$ cat src/rtl/fifo_rd_stream.sv
// Read-side FIFO consumer: pops into a head+skid buffer and presents a
// first-word-fall-through valid/ready stream with a wrapping transfer counter.
module fifo_rd_stream #(
  parameter int unsigned D_SIZE = 8,
  parameter int unsigned CNT_W  = 16
) (
  input  logic              rclk,
  input  logic              rrstn,
  input  logic              flush,
  input  logic              fifo_empty,
  output logic              fifo_ren,
  input  logic [D_SIZE-1:0] fifo_rdata,
  output logic              m_valid,
  input  logic              m_ready,
  output logic [D_SIZE-1:0] m_data,
  output logic [1:0]        level,
  output logic [CNT_W-1:0]  xfer_cnt
);

  localparam logic [1:0] LVL_EMPTY = 2'd0;
  localparam logic [1:0] LVL_ONE   = 2'd1;
  localparam logic [1:0] LVL_FULL  = 2'd2;

  logic [1:0]        level_q, level_d;
  logic [D_SIZE-1:0] head_q, head_d;
  logic [D_SIZE-1:0] skid_q, skid_d;
  logic [CNT_W-1:0]  cnt_q, cnt_d;
  logic              pop;
  logic              xfer;

  // Pop decision uses only local state, so m_ready never reaches fifo_ren.
  always_comb begin
    fifo_ren = rrstn & ~fifo_empty & (level_q != LVL_FULL) & ~flush;
    m_valid  = (level_q != LVL_EMPTY) & ~flush;
    pop      = fifo_ren;
    xfer     = m_valid & m_ready;

    level_d  = level_q;
    head_d   = head_q;
    skid_d   = skid_q;
    cnt_d    = xfer ? cnt_q + CNT_W'(1) : cnt_q;

    if (flush) begin
      level_d = LVL_EMPTY;
    end else begin
      unique case (level_q)
        LVL_EMPTY: begin
          if (pop) begin
            head_d  = fifo_rdata;
            level_d = LVL_ONE;
          end
        end
        LVL_ONE: begin
          if (pop && xfer) begin
            head_d = fifo_rdata;
          end else if (pop) begin
            skid_d  = fifo_rdata;
            level_d = LVL_FULL;
          end else if (xfer) begin
            level_d = LVL_EMPTY;
          end
        end
        LVL_FULL: begin
          if (xfer) begin
            head_d  = skid_q;
            level_d = LVL_ONE;
          end
        end
        default: level_d = LVL_EMPTY;
      endcase
    end
  end

  always_ff @(posedge rclk or negedge rrstn) begin
    if (!rrstn) begin
      level_q <= LVL_EMPTY;
      head_q  <= '0;
      skid_q  <= '0;
      cnt_q   <= '0;
    end else begin
      level_q <= level_d;
      head_q  <= head_d;
      skid_q  <= skid_d;
      cnt_q   <= cnt_d;
    end
  end

  assign m_data   = head_q;
  assign level    = level_q;
  assign xfer_cnt = cnt_q;

endmodule

$ cat config.mk
export PLATFORM = ihp-sg13g2
export DESIGN_NAME = fifo_rd_stream
export DESIGN_NICKNAME = d
export VERILOG_FILES = /design/src/rtl/fifo_rd_stream.sv
export SDC_FILE = /design/constraint.sdc
export NUM_CORES = 1
export LEC_CHECK = 0
export CORE_ASPECT_RATIO = 0.75
export CORE_MARGIN = 20
export CORE_UTILIZATION = 45
export CTS_CLUSTER_DIAMETER = 60
export DETAILED_ROUTE_END_ITERATION = 12
export DONT_BUFFER_PORTS = 1
export RECOVER_POWER = 25
export SYNTH_ARGS = -nofsm -noshare
export SYNTH_HDL_FRONTEND = slang
export SYNTH_SLANG_ARGS = --single-unit
$ cat constraint.sdc
create_clock -name rclk -period 2.84 [get_ports rclk]
set_clock_uncertainty 0.15 [all_clocks]
set_input_delay 0.142 -clock rclk [delete_from_list [all_inputs] [get_ports rclk]]
set_output_delay 0.142 -clock rclk [all_outputs]
set_load 0.01 [all_outputs]
$ cat ihp-sg13g2_excerpts/config.mk
# Excerpt of ihp-sg13g2/config.mk
# The design's config.mk overrides what is set with ?=.
export DONT_USE_CELLS += \
sg13g2_lgcp_1 \
sg13g2_sighold \
sg13g2_slgcp_1 \
sg13g2_dfrbp_2
export IO_PLACER_V ?= Metal2
export IO_PLACER_H ?= Metal3
export CORE_MARGIN ?= 17.5
export PLACE_DENSITY ?= 0.65
export MIN_ROUTING_LAYER    ?= Metal2
export MAX_ROUTING_LAYER    ?= Metal5
$ cat ihp-sg13g2_excerpts/tech.lef
# Excerpt of ihp-sg13g2/lef/sg13g2_tech.lef
LAYER Metal2
  TYPE ROUTING ;
  DIRECTION VERTICAL ;
  PITCH 0.48 ;
  WIDTH 0.20 ;
END Metal2
LAYER Metal3
  TYPE ROUTING ;
  DIRECTION HORIZONTAL ;
  PITCH 0.42 ;
  WIDTH 0.20 ;
END Metal3
LAYER Metal4
  TYPE ROUTING ;
  DIRECTION VERTICAL ;
  PITCH 0.48 ;
  WIDTH 0.20 ;
END Metal4
LAYER Metal5
  TYPE ROUTING ;
  DIRECTION HORIZONTAL ;
  PITCH 0.42 ;
  WIDTH 0.20 ;
END Metal5
# Excerpt of ihp-sg13g2/lef/sg13g2_stdcell.lef
SITE CoreSite
  CLASS CORE ;
  SIZE 0.48 BY 3.78 ;
END CoreSite
$ cat ihp-sg13g2_excerpts/setRC.tcl
# Excerpt of ihp-sg13g2/setRC.tcl
# kohm/um and pF/um, for estimates until the routed wires are extracted.
set_layer_rc -layer Metal2 -resistance 2.53519E-03 -capacitance 1.69121E-04
set_layer_rc -layer Metal3 -resistance 1.54329E-03 -capacitance 1.82832E-04
set_layer_rc -layer Metal4 -resistance 6.31424E-04 -capacitance 1.66454E-04
set_layer_rc -layer Metal5 -resistance 6.84051E-04 -capacitance 8.57431E-05
set_wire_rc -signal -resistance 2.07259E-03 -capacitance 1.73072E-04
set_wire_rc -clock -resistance 2.48603E-03 -capacitance 1.44812E-04
$ cat ihp-sg13g2_excerpts/cells.lib
/* An excerpt, not the whole library; the values are those that the flow read. Cells: for some kinds
   of gate, the type with the most total area after synthesis of run 1. Some cells of the worst
   setup path after layout of run 1 are included. Some of that path's arcs have their delay table,
   with only the index points near the path's slews and loads. Further tables are examples, with
   their first few index points only. Other cells, attributes and tables are omitted. */
/* ihp-sg13g2/lib/sg13g2_stdcell_typ_1p20V_25C.lib */
library (sg13g2_stdcell_typ_1p20V_25C) {
  delay_model : table_lookup;
  capacitive_load_unit (1,pf);
  leakage_power_unit : "1pW";
  time_unit : "1ns";
  voltage_unit : "1V";
  nom_temperature : 25;
  nom_voltage : 1.2;
  operating_conditions (sg13g2_stdcell_typ_1p20V_25C) {
    process : 1;
    temperature : 25;
    voltage : 1.2;
  }
  lu_table_template (TIMING_DELAY_7x7ds1) {
    variable_1 : input_net_transition;
    variable_2 : total_output_net_capacitance;
  }
  power_lut_template (passive_POWER_7x1ds1) {
    variable_1 : input_transition_time;
  }
  cell (sg13g2_and4_1) {
    area : 14.5152;
    cell_leakage_power : 151.909;
    pin (X) {
      direction : "output";
      function : "(A*B*C*D)";
    }
    pin (A) {
      direction : "input";
      capacitance : 0.00236977;
    }
    pin (B) {
      direction : "input";
      capacitance : 0.00249579;
    }
    pin (C) {
      direction : "input";
      capacitance : 0.00249119;
    }
    pin (D) {
      direction : "input";
      capacitance : 0.00249915;
    }
  }
  cell (sg13g2_buf_1) {
    area : 7.2576;
    pin (X) {
      direction : "output";
      function : "A";
      timing () {
        related_pin : "A";
        timing_sense : positive_unate;
        timing_type : combinational;
        cell_rise (TIMING_DELAY_7x7ds1) {
          index_1 ("0.0966, 0.174, 0.3294");
          index_2 ("0.039, 0.0648, 0.108");
          values ( \
            "0.192875, 0.26469, 0.385024", \
            "0.214343, 0.286279, 0.406452", \
            "0.246186, 0.317797, 0.437829" \
          );
        }
      }
    }
    pin (A) {
      direction : "input";
      capacitance : 0.00226339;
    }
  }
  cell (sg13g2_dfrbpq_1) {
    area : 48.9888;
    cell_leakage_power : 510.516;
    pin (Q) {
      direction : "output";
      function : "IQ";
      timing () {
        related_pin : "CLK";
        timing_sense : non_unate;
        timing_type : rising_edge;
        cell_rise (TIMING_DELAY_7x7ds1) {
          index_1 ("0.0186, 0.0966");
          index_2 ("0.039, 0.0648, 0.108");
          values ( \
            "0.264872, 0.336742, 0.456284", \
            "0.303134, 0.374646, 0.494267" \
          );
        }
      }
    }
    pin (CLK) {
      direction : "input";
      capacitance : 0.00276968;
      internal_power () {
        rise_power (passive_POWER_7x1ds1) {
          index_1 ("0.0186, 0.0966");
          values ( \
            "0.0110468, 0.0106605" \
          );
        }
      }
    }
    pin (D) {
      direction : "input";
      capacitance : 0.00141962;
    }
    pin (RESET_B) {
      direction : "input";
      capacitance : 0.00508666;
    }
    ff (IQ,IQN) {
      clear : "RESET_B'";
      clocked_on : "CLK";
      next_state : "D";
    }
  }
  cell (sg13g2_mux2_1) {
    area : 18.144;
    cell_leakage_power : 246.339;
    pin (X) {
      direction : "output";
      function : "(!S*A0)+(S*A1)";
      timing () {
        related_pin : "A1";
        timing_sense : positive_unate;
        timing_type : combinational;
        cell_fall (TIMING_DELAY_7x7ds1) {
          index_1 ("0.0186, 0.0966");
          index_2 ("0.001, 0.0234");
          values ( \
            "0.0969935, 0.171768", \
            "0.128675, 0.204437" \
          );
        }
      }
    }
    pin (A0) {
      direction : "input";
      capacitance : 0.00278055;
    }
    pin (A1) {
      direction : "input";
      capacitance : 0.00288461;
    }
    pin (S) {
      direction : "input";
      capacitance : 0.00505031;
    }
  }
  cell (sg13g2_nand4_1) {
    area : 10.8864;
    cell_leakage_power : 91.5718;
    pin (Y) {
      direction : "output";
      function : "!(A*B*C*D)";
    }
    pin (A) {
      direction : "input";
      capacitance : 0.00287103;
    }
    pin (B) {
      direction : "input";
      capacitance : 0.00301034;
    }
    pin (C) {
      direction : "input";
      capacitance : 0.00302907;
    }
    pin (D) {
      direction : "input";
      capacitance : 0.00299934;
    }
  }
  cell (sg13g2_nor2b_1) {
    area : 9.072;
    pin (Y) {
      direction : "output";
      function : "!(A+!B_N)";
      timing () {
        related_pin : "B_N";
        timing_sense : positive_unate;
        timing_type : combinational;
        cell_rise (TIMING_DELAY_7x7ds1) {
          index_1 ("0.174, 0.3294, 0.6408");
          index_2 ("0.001, 0.0234");
          values ( \
            "0.126989, 0.258726", \
            "0.15766, 0.290193", \
            "0.199678, 0.335331" \
          );
        }
      }
    }
    pin (A) {
      direction : "input";
      capacitance : 0.00292348;
    }
    pin (B_N) {
      direction : "input";
      capacitance : 0.00226593;
    }
  }
  cell (sg13g2_xnor2_1) {
    area : 14.5152;
    cell_leakage_power : 194.767;
    pin (Y) {
      direction : "output";
      function : "!(A^B)";
    }
    pin (A) {
      direction : "input";
      capacitance : 0.00562179;
    }
    pin (B) {
      direction : "input";
      capacitance : 0.00508831;
    }
  }
}
=== Use of the excerpt's cells after synthesis of run 1 ===
{| class="wikitable"
|+ Instances and area
! cell type !! number !! total area (um^2)
|-
| dfrbpq_1 || 34 || 1665.6
|-
| mux2_1 || 24 || 435.5
|-
| xnor2_1 || 11 || 159.7
|-
| and4_1 || 6 || 87.1
|-
| nand4_1 || 5 || 54.4
|-
| nor2b_1 || 4 || 36.3
|-
| buf_1 || 2 || 14.5
|-
| other types (17) || 45 || 437.2
|-
| total || 131 || 2890.3
|}

=== Slew, load and delay along the final worst setup path of run 1 ===
Extracted parasitics: loads include the wires, and delays are computed at the effective capacitance, not at the whole load.

* Kind: register to register
* Launch clock arrival: 0.2150 ns

{| class="wikitable"
|+ Arcs
! cell type !! pins !! edge in and out !! input wire delay (ns) !! input slew (ns) !! output load (pF) !! cell delay (ns)
|-
| dfrbpq_1 || CLK to Q || rise to rise || 0.0000 || 0.0388 || 0.0443 || 0.2892
|-
| nor2b_1 || B_N to Y || rise to rise || 0.0001 || 0.1842 || 0.0181 || 0.2297
|-
| buf_1 || A to X || rise to rise || 0.0003 || 0.1745 || 0.0621 || 0.2774
|-
| mux2_1 || S to X || rise to fall || 0.0017 || 0.2571 || 0.0074 || 0.2284
|-
| mux2_1 || A1 to X || fall to fall || 0.0001 || 0.0463 || 0.0057 || 0.1239
|}

* Arrival time: 1.3659 ns
* Required time: 2.7915 ns
* Setup slack: 1.4256 ns

==> results.py, run 1 <==
metrics = {
    "run_status": {
        "status": "finished, final reports clean",
    },
    "clock_tree": {
        "cts_tree": "done",
        "cts_buffers": 9,
        "htreeDepth": 3,
        "clk_path_buf_depth": 2,
        "postCtsSetupRepairBufs": 0,
        "cts.repair.resized": 0,
        "cts.sinks": 34,
        "clk_pin_slew_worst_paths_ns": 0.04,
        "postCtsHoldBufs": 12,
        "root_buffer": "buf_4",
        "clk_latency_ns": 0.22,
    },
    "power": {
        "clkPwrFrac_pct": 21.6,
        "p_comb_share_pct": 6.6,
        "ir_worst_vdd_uv": 3273,
        "p_seq_share_pct": 71.8,
        "p_sw_uw": 189.0,
        "power_density_nw_per_um2": 337.7,
        "leakage_nw": 186.0,
        "switching_share_pct": 17.25,
        "p_int_uw": 906.3,
    },
    "detailed_routing": {
        "wire_per_inst_um": 30.46,
        "remaining_drc_errors": 0,
        "routed_wirelength_mm": 4.873,
        "wl_metal3_mm": 2.203,
        "firstDrtPassIters": 4,
        "viasPerCell": 6.300,
        "vias": 1008,
        "drtAntennaViolNets": 0,
        "drtIter0Drc": 59,
        "wirelength_metal2_mm": 2.654,
        "metal4WireLength_um": 15,
    },
    "timing": {
        "hold_violations": 0,
        "fmax_mhz": 707.0,
        "whs_ns": 0.02486,
        "period_needed_ns": 1.414,
        "relSlewSlack_pct": 80.60,
        "drv_fanout": 0,
        "setup_tns_ns": 0,
        "rsz0062_at_grt": "false",
        "layout_setup_ws_ns": 1.426,
        "post-route-period-util_pct": 49.80,
        "worst_pin_slew_ns": 0.4863,
        "slew_violations": 0,
        "setup_violations": 0,
    },
    "global_routing": {
        "grt_start_max_net_pins": 35,
        "grt_pass1_vias": 1045,
        "grt_use_total_pct": 4.670,
        "antenna_found_initial": 0,
        "globalRouteOverflowTotal": 0,
        "grt_pass1_wl_mm": 7.084,
    },
    "die": {
        "start_util_pct": 48.81,
        "num_rows": 17,
        "die_w_um": 132.5,
        "tap_cells": 0,
        "die_y_um": 109.4,
        "fp.dieArea_um2": 14500,
        "core_region_area_um2": 5922,
        "pin_count": 41,
    },
    "placement": {
        "place_ws_ns": 1.457,
        "numPortBuffers": 0,
        "dp_hpwl_mm": 3.343,
        "gp_congestion": 0.5009,
    },
    "yosys": {
        "synth_seq_area_share_pct": 57.63,
        "synth_cell_types": 24,
        "avgSynthCellArea_um2": 22.06,
        "yosysWarnings": 1,
        "synth_area_um2": 2890,
        "syn_nets": 144,
        "syn_inst": 131,
        "synth_seq_cells": 34,
    },
    "critical_path": {
        "cp.required_ns": 2.79,
        "slowest_stage": "dfrbpq_1",
        "crit_type": "register to register",
        "crit_path_max_fanout": 8,
        "path_common_cell": "mux2_1",
        "crit_path_start_kind": "register",
        "cp-end-kind": "register",
        "cpLargestDelayFamily": "multiplexers",
        "arrival_ns": 1.37,
        "cp_num_buf_inv": 1,
        "crit_chain": "nor2b_1 -> buf_1 -> mux2_1 -> mux2_1",
        "critPathMaxStageDelay_ns": 0.29,
    },
    "cells_and_area": {
        "antenna_cells": 0,
        "layout-drive-gt1-share_pct": 6.875,
        "syn2layout_area_growth_pct": 12.24,
        "layout.nets": 169,
        "layout_common_cells": "34 x dfrbpq_1, 24 x mux2_1, 12 x dlygate4sd3_1",
        "final_common_cell": "dfrbpq_1",
    },
    "worst_hold_path": {
        "min_path_type": "input port to register",
    },
    "flow_run": {
        "drv_cap": 0,
    },
}
layout make-up:
cell class / count / area, um2
Multi-Input combinational cell: 88 / 1147
Timing Repair Buffer: 19 / 246.8
Clock buffer: 9 / 130.6
Clock inverter: 6 / 32.66
Sequential cell: 34 / 1666
Inverter: 4 / 21.77
Fill cell: 318 / 2678
routing by layer:
metal	up-vias	part of all wire (%)	global-route usage, %
Metal1	537	-	-
Metal2	465	54	11.14
Metal3	6	45	7.914
Metal4	0	0.31	0
Metal5	-	0	0
synth_stat cells:
library cell / count / share of area [%]
nand3_1: 3 / 0.94
inv_1: 4 / 0.75
or2_1: 1 / 0.31
a22oi_1: 1 / 0.38
mux2_1: 24 / 15
nand4_1: 5 / 1.9
a21oi_1: 2 / 0.63
nor3_1: 3 / 0.94
nor2b_1: 4 / 1.3
and4_1: 6 / 3.0
and2_1: 7 / 2.2
buf_1: 2 / 0.50
a21oi_2: 1 / 0.50
nand2b_1: 1 / 0.31
buf_8: 1 / 0.82
buf_2: 2 / 0.63
o21ai_1: 2 / 0.63
nand2_1: 4 / 1.0
nor2b_2: 1 / 0.44
dfrbpq_1: 34 / 58
nor2_1: 5 / 1.3
and3_1: 2 / 0.88
xor2_1: 5 / 2.5
xnor2_1: 11 / 5.5
flip-flops by register name, summed over array words and instances, names as in the netlist:
register	cells
level	2
xfer_cnt	16
skid_q	8
m_data	8
power groups by stage:
| stage | logic [mW] | registers [mW] | clock network (mW) |
|---|---|---|---|
| floorplan | 0.0486 | 0.779 | 0 |
| global placement | 0.0516 | 0.796 | 0 |
| detailed placement | 0.0527 | 0.798 | 0 |
| CTS | 0.0703 | 0.791 | 0.243 |
| global route | 0.0796 | 0.797 | 0.261 |
| finish | 0.0724 | 0.787 | 0.236 |
kinds of logic after synthesis:
family                 share of synthesized area, %
multiplexers                                  15.07
XOR/XNOR                                      8.035
flip-flops                                    57.63
AO/OA/AOI/OAI                                 2.133
buffers and inverters                         2.699
AND/OR/NAND/NOR                               14.44
path summary, 6_finish.rpt:
| kind | depth (start not counted) | startpoint | slack [ns] | endpoint |
|---|---|---|---|---|
| setup / recovery | 4 | level[1]$_DFFE_PN0P_ | 1.43 | m_data[6]$_DFFE_PN0P_ |
| min in group asynchronous | 2 | rrstn | 0.42 | xfer_cnt[7]$_DFFE_PN0P_ |
| max in group asynchronous | 4 | rrstn | 1.55 | xfer_cnt[1]$_DFFE_PN0P_ |
| hold / removal | 2 | flush | 0.02 | m_data[7]$_DFFE_PN0P_ |
| setup reg to reg | 4 | level[1]$_DFFE_PN0P_ | 1.43 | m_data[6]$_DFFE_PN0P_ |
| hold reg to reg | 1 | xfer_cnt[15]$_DFFE_PN0P_ | 0.16 | xfer_cnt[15]$_DFFE_PN0P_ |
stage by stage:
| step | instances | cell area [um2] | util [%] | total power [mW] |
|---|---|---|---|---|
| floorplan | 131 | 2890 | - | 0.8280 |
| global placement | 128 | 2849 | 48.10 | 0.8476 |
| detailed placement | 128 | 2849 | 48.10 | 0.8504 |
| CTS | 155 | 3208 | 54.17 | 1.105 |
| global route | 160 | 3244 | 54.78 | 1.137 |
| finish | 160 | 3244 | 54.78 | 1.095 |
Note: power is estimated with default switching activity, not from simulation.
==> inputs of run 2 (changes only) <==
clock period = 1.4 ns   (was 2.84 ns; I/O delays follow)
==> run 2 against run 1 <==
  * Clock power increased by 110%
  * Critical endpoint is now xfer_cnt[13]$_DFFE_PN0P_
  * Critical path depth increased by 2
  * Via count increased by 3.1%
  * Largest power group unchanged
==> results.py, run 2 (same netlist as run 1, synthesis figures left out) <==
metrics = {
    "critical_path": {
        "r2r-end": "level[0]$_DFFE_PN0P_",
        "reg2reg_depth": 6,
        "crit_path_start_kind": "input port",
        "rrSetupSlack_ns": 0.08,
        "r2r_start": "level[0]$_DFFE_PN0P_",
        "arrival_ns": 1.27,
        "cp.required_ns": 1.35,
        "cp-end-kind": "register",
        "crit_type": "input port to register",
        "crit_path_max_fanout": 7,
    },
    "power": {
        "ir_worst_vdd_uv": 3366,
        "leakage_nw": 184.7,
        "totalPowerFinal_mw": 2.243,
        "power_density_nw_per_um2": 678.3,
    },
    "die": {
        "fp.dieArea_um2": 14500,
        "pin_count": 41,
        "start_util_pct": 48.81,
        "tap_cells": 0,
        "die_y_um": 109.4,
        "die_w_um": 132.5,
        "num_rows": 17,
        "core_region_area_um2": 5922,
    },
    "timing": {
        "setup_tns_ns": 0,
        "drv_fanout": 0,
        "slew_violations": 0,
        "period_needed_ns": 1.321,
        "worst_pin_slew_ns": 0.2677,
        "rsz0062_at_grt": "false",
        "relSlewSlack_pct": 89.32,
        "post-route-period-util_pct": 94.37,
        "whs_ns": 0.03739,
        "fmax_mhz": 756.9,
        "layout_setup_ws_ns": 0.07886,
        "hold_violations": 0,
        "setup_violations": 0,
    },
    "worst_hold_path": {
        "min_path_type": "input port to primary output",
        "min_to": "m_valid",
        "hp-start": "flush",
        "min_path_cells": 1,
    },
    "global_routing": {
        "globalRouteOverflowTotal": 0,
        "antenna_found_initial": 0,
        "grt_use_total_pct": 5.005,
        "grt_pass1_vias": 1102,
        "grt_pass1_wl_mm": 7.653,
        "grt_start_max_net_pins": 35,
    },
    "detailed_routing": {
        "remaining_drc_errors": 0,
        "drtAntennaViolNets": 0,
        "drtIter0Drc": 59,
        "wire_per_inst_um": 30.19,
        "routed_wirelength_mm": 5.041,
        "viasPerCell": 6.222,
        "vias": 1039,
        "firstDrtPassIters": 4,
    },
    "placement": {
        "gp_congestion": 0.5164,
        "dp_cells": 134,
        "numPortBuffers": 0,
        "place_ws_ns": 0.1450,
        "dp_hpwl_mm": 3.537,
    },
    "clock_tree": {
        "cts.sinks": 34,
        "cts_buffers": 9,
        "clk_pin_slew_worst_paths_ns": 0.04,
        "clk_latency_ns": 0.22,
        "cts_tree": "done",
        "root_buffer": "buf_4",
        "clk_path_buf_depth": 2,
        "htreeDepth": 3,
    },
    "cells_and_area": {
        "fill_cells": 303,
        "syn2layout_area_growth_pct": 14.38,
        "antenna_cells": 0,
        "layout.nets": 176,
        "final_common_cell": "dfrbpq_1",
        "layout-drive-gt1-share_pct": 7.186,
        "final_cells": 167,
        "layout_common_cells": "34 x dfrbpq_1, 24 x mux2_1, 13 x dlygate4sd3_1",
        "largest_reg_flops": 16,
    },
    "flow_run": {
        "drv_cap": 0,
    },
    "run_status": {
        "status": "finished, final reports clean",
    },
}
==> run 2: how the worst max path moves through the flow <==
stage,startpoint,to,slack [ns],cells after the start
floorplan,level[1]$_DFFE_PN0P_,m_data[0]$_DFFE_PN0P_,0.25,4
global placement,xfer_cnt[4]$_DFFE_PN0P_,xfer_cnt[11]$_DFFE_PN0P_,0.18,4
detailed placement,level[1]$_DFFE_PN0P_,m_data[5]$_DFFE_PN0P_,0.15,5
CTS,level[0]$_DFFE_PN0P_,level[0]$_DFFE_PN0P_,0.04,6
global route,flush,xfer_cnt[13]$_DFFE_PN0P_,0.02,6
finish,flush,xfer_cnt[13]$_DFFE_PN0P_,0.08,6
==> run 2: layer usage <==
layer   vias up  routed length (um)  global-route usage, %  part of all wire [%]
Metal5        -                   0                      0                     0
Metal4        0                  34                      0                  0.67
Metal3       12                2299                  8.354                    46
Metal2      478                2707                  12.10                    54
Metal1      549                   -                      -                     -
==> run 2: critical path, cell delays in order <==
cell and delay [ns]:
dlygate4sd3_1 0.43, nor2b_2 0.10, and4_1 0.23, buf_1 0.17, nand4_1 0.15, xnor2_1 0.12
==> run 2: what timing repair did <==
action | CTS | global route
setup buffers | 0 | 0
hold buffers | 13 | 0
resized for setup | 0 | 1
endpoints found under the setup margin | 0 | 1
endpoints found under the hold margin | 60 | 0
==> run 2: where the power goes <==
group	switching (mW)	internal [mW]
sequential	0.0718	1.49
clock	0.237	0.248
combinational	0.0859	0.108
total	0.394	1.85
==> run 2: cell type report <==
class	count	area, um2	area share (%)
sequential	34	1666	50.38
multi-input combinational	88	1147	34.69
inverter	4	21.77	0.6586
clock buffer	9	130.6	3.952
clock inverter	6	32.66	0.9879
timing repair buffer	26	308.4	9.330
==> run 2: metrics by stage <==
step	area, um2	utilization [%]
global placement	2892	48.84
detailed placement	2892	48.84
global route	3306	55.82
CTS	3268	55.18
finish	3306	55.82
floorplan	2890	-
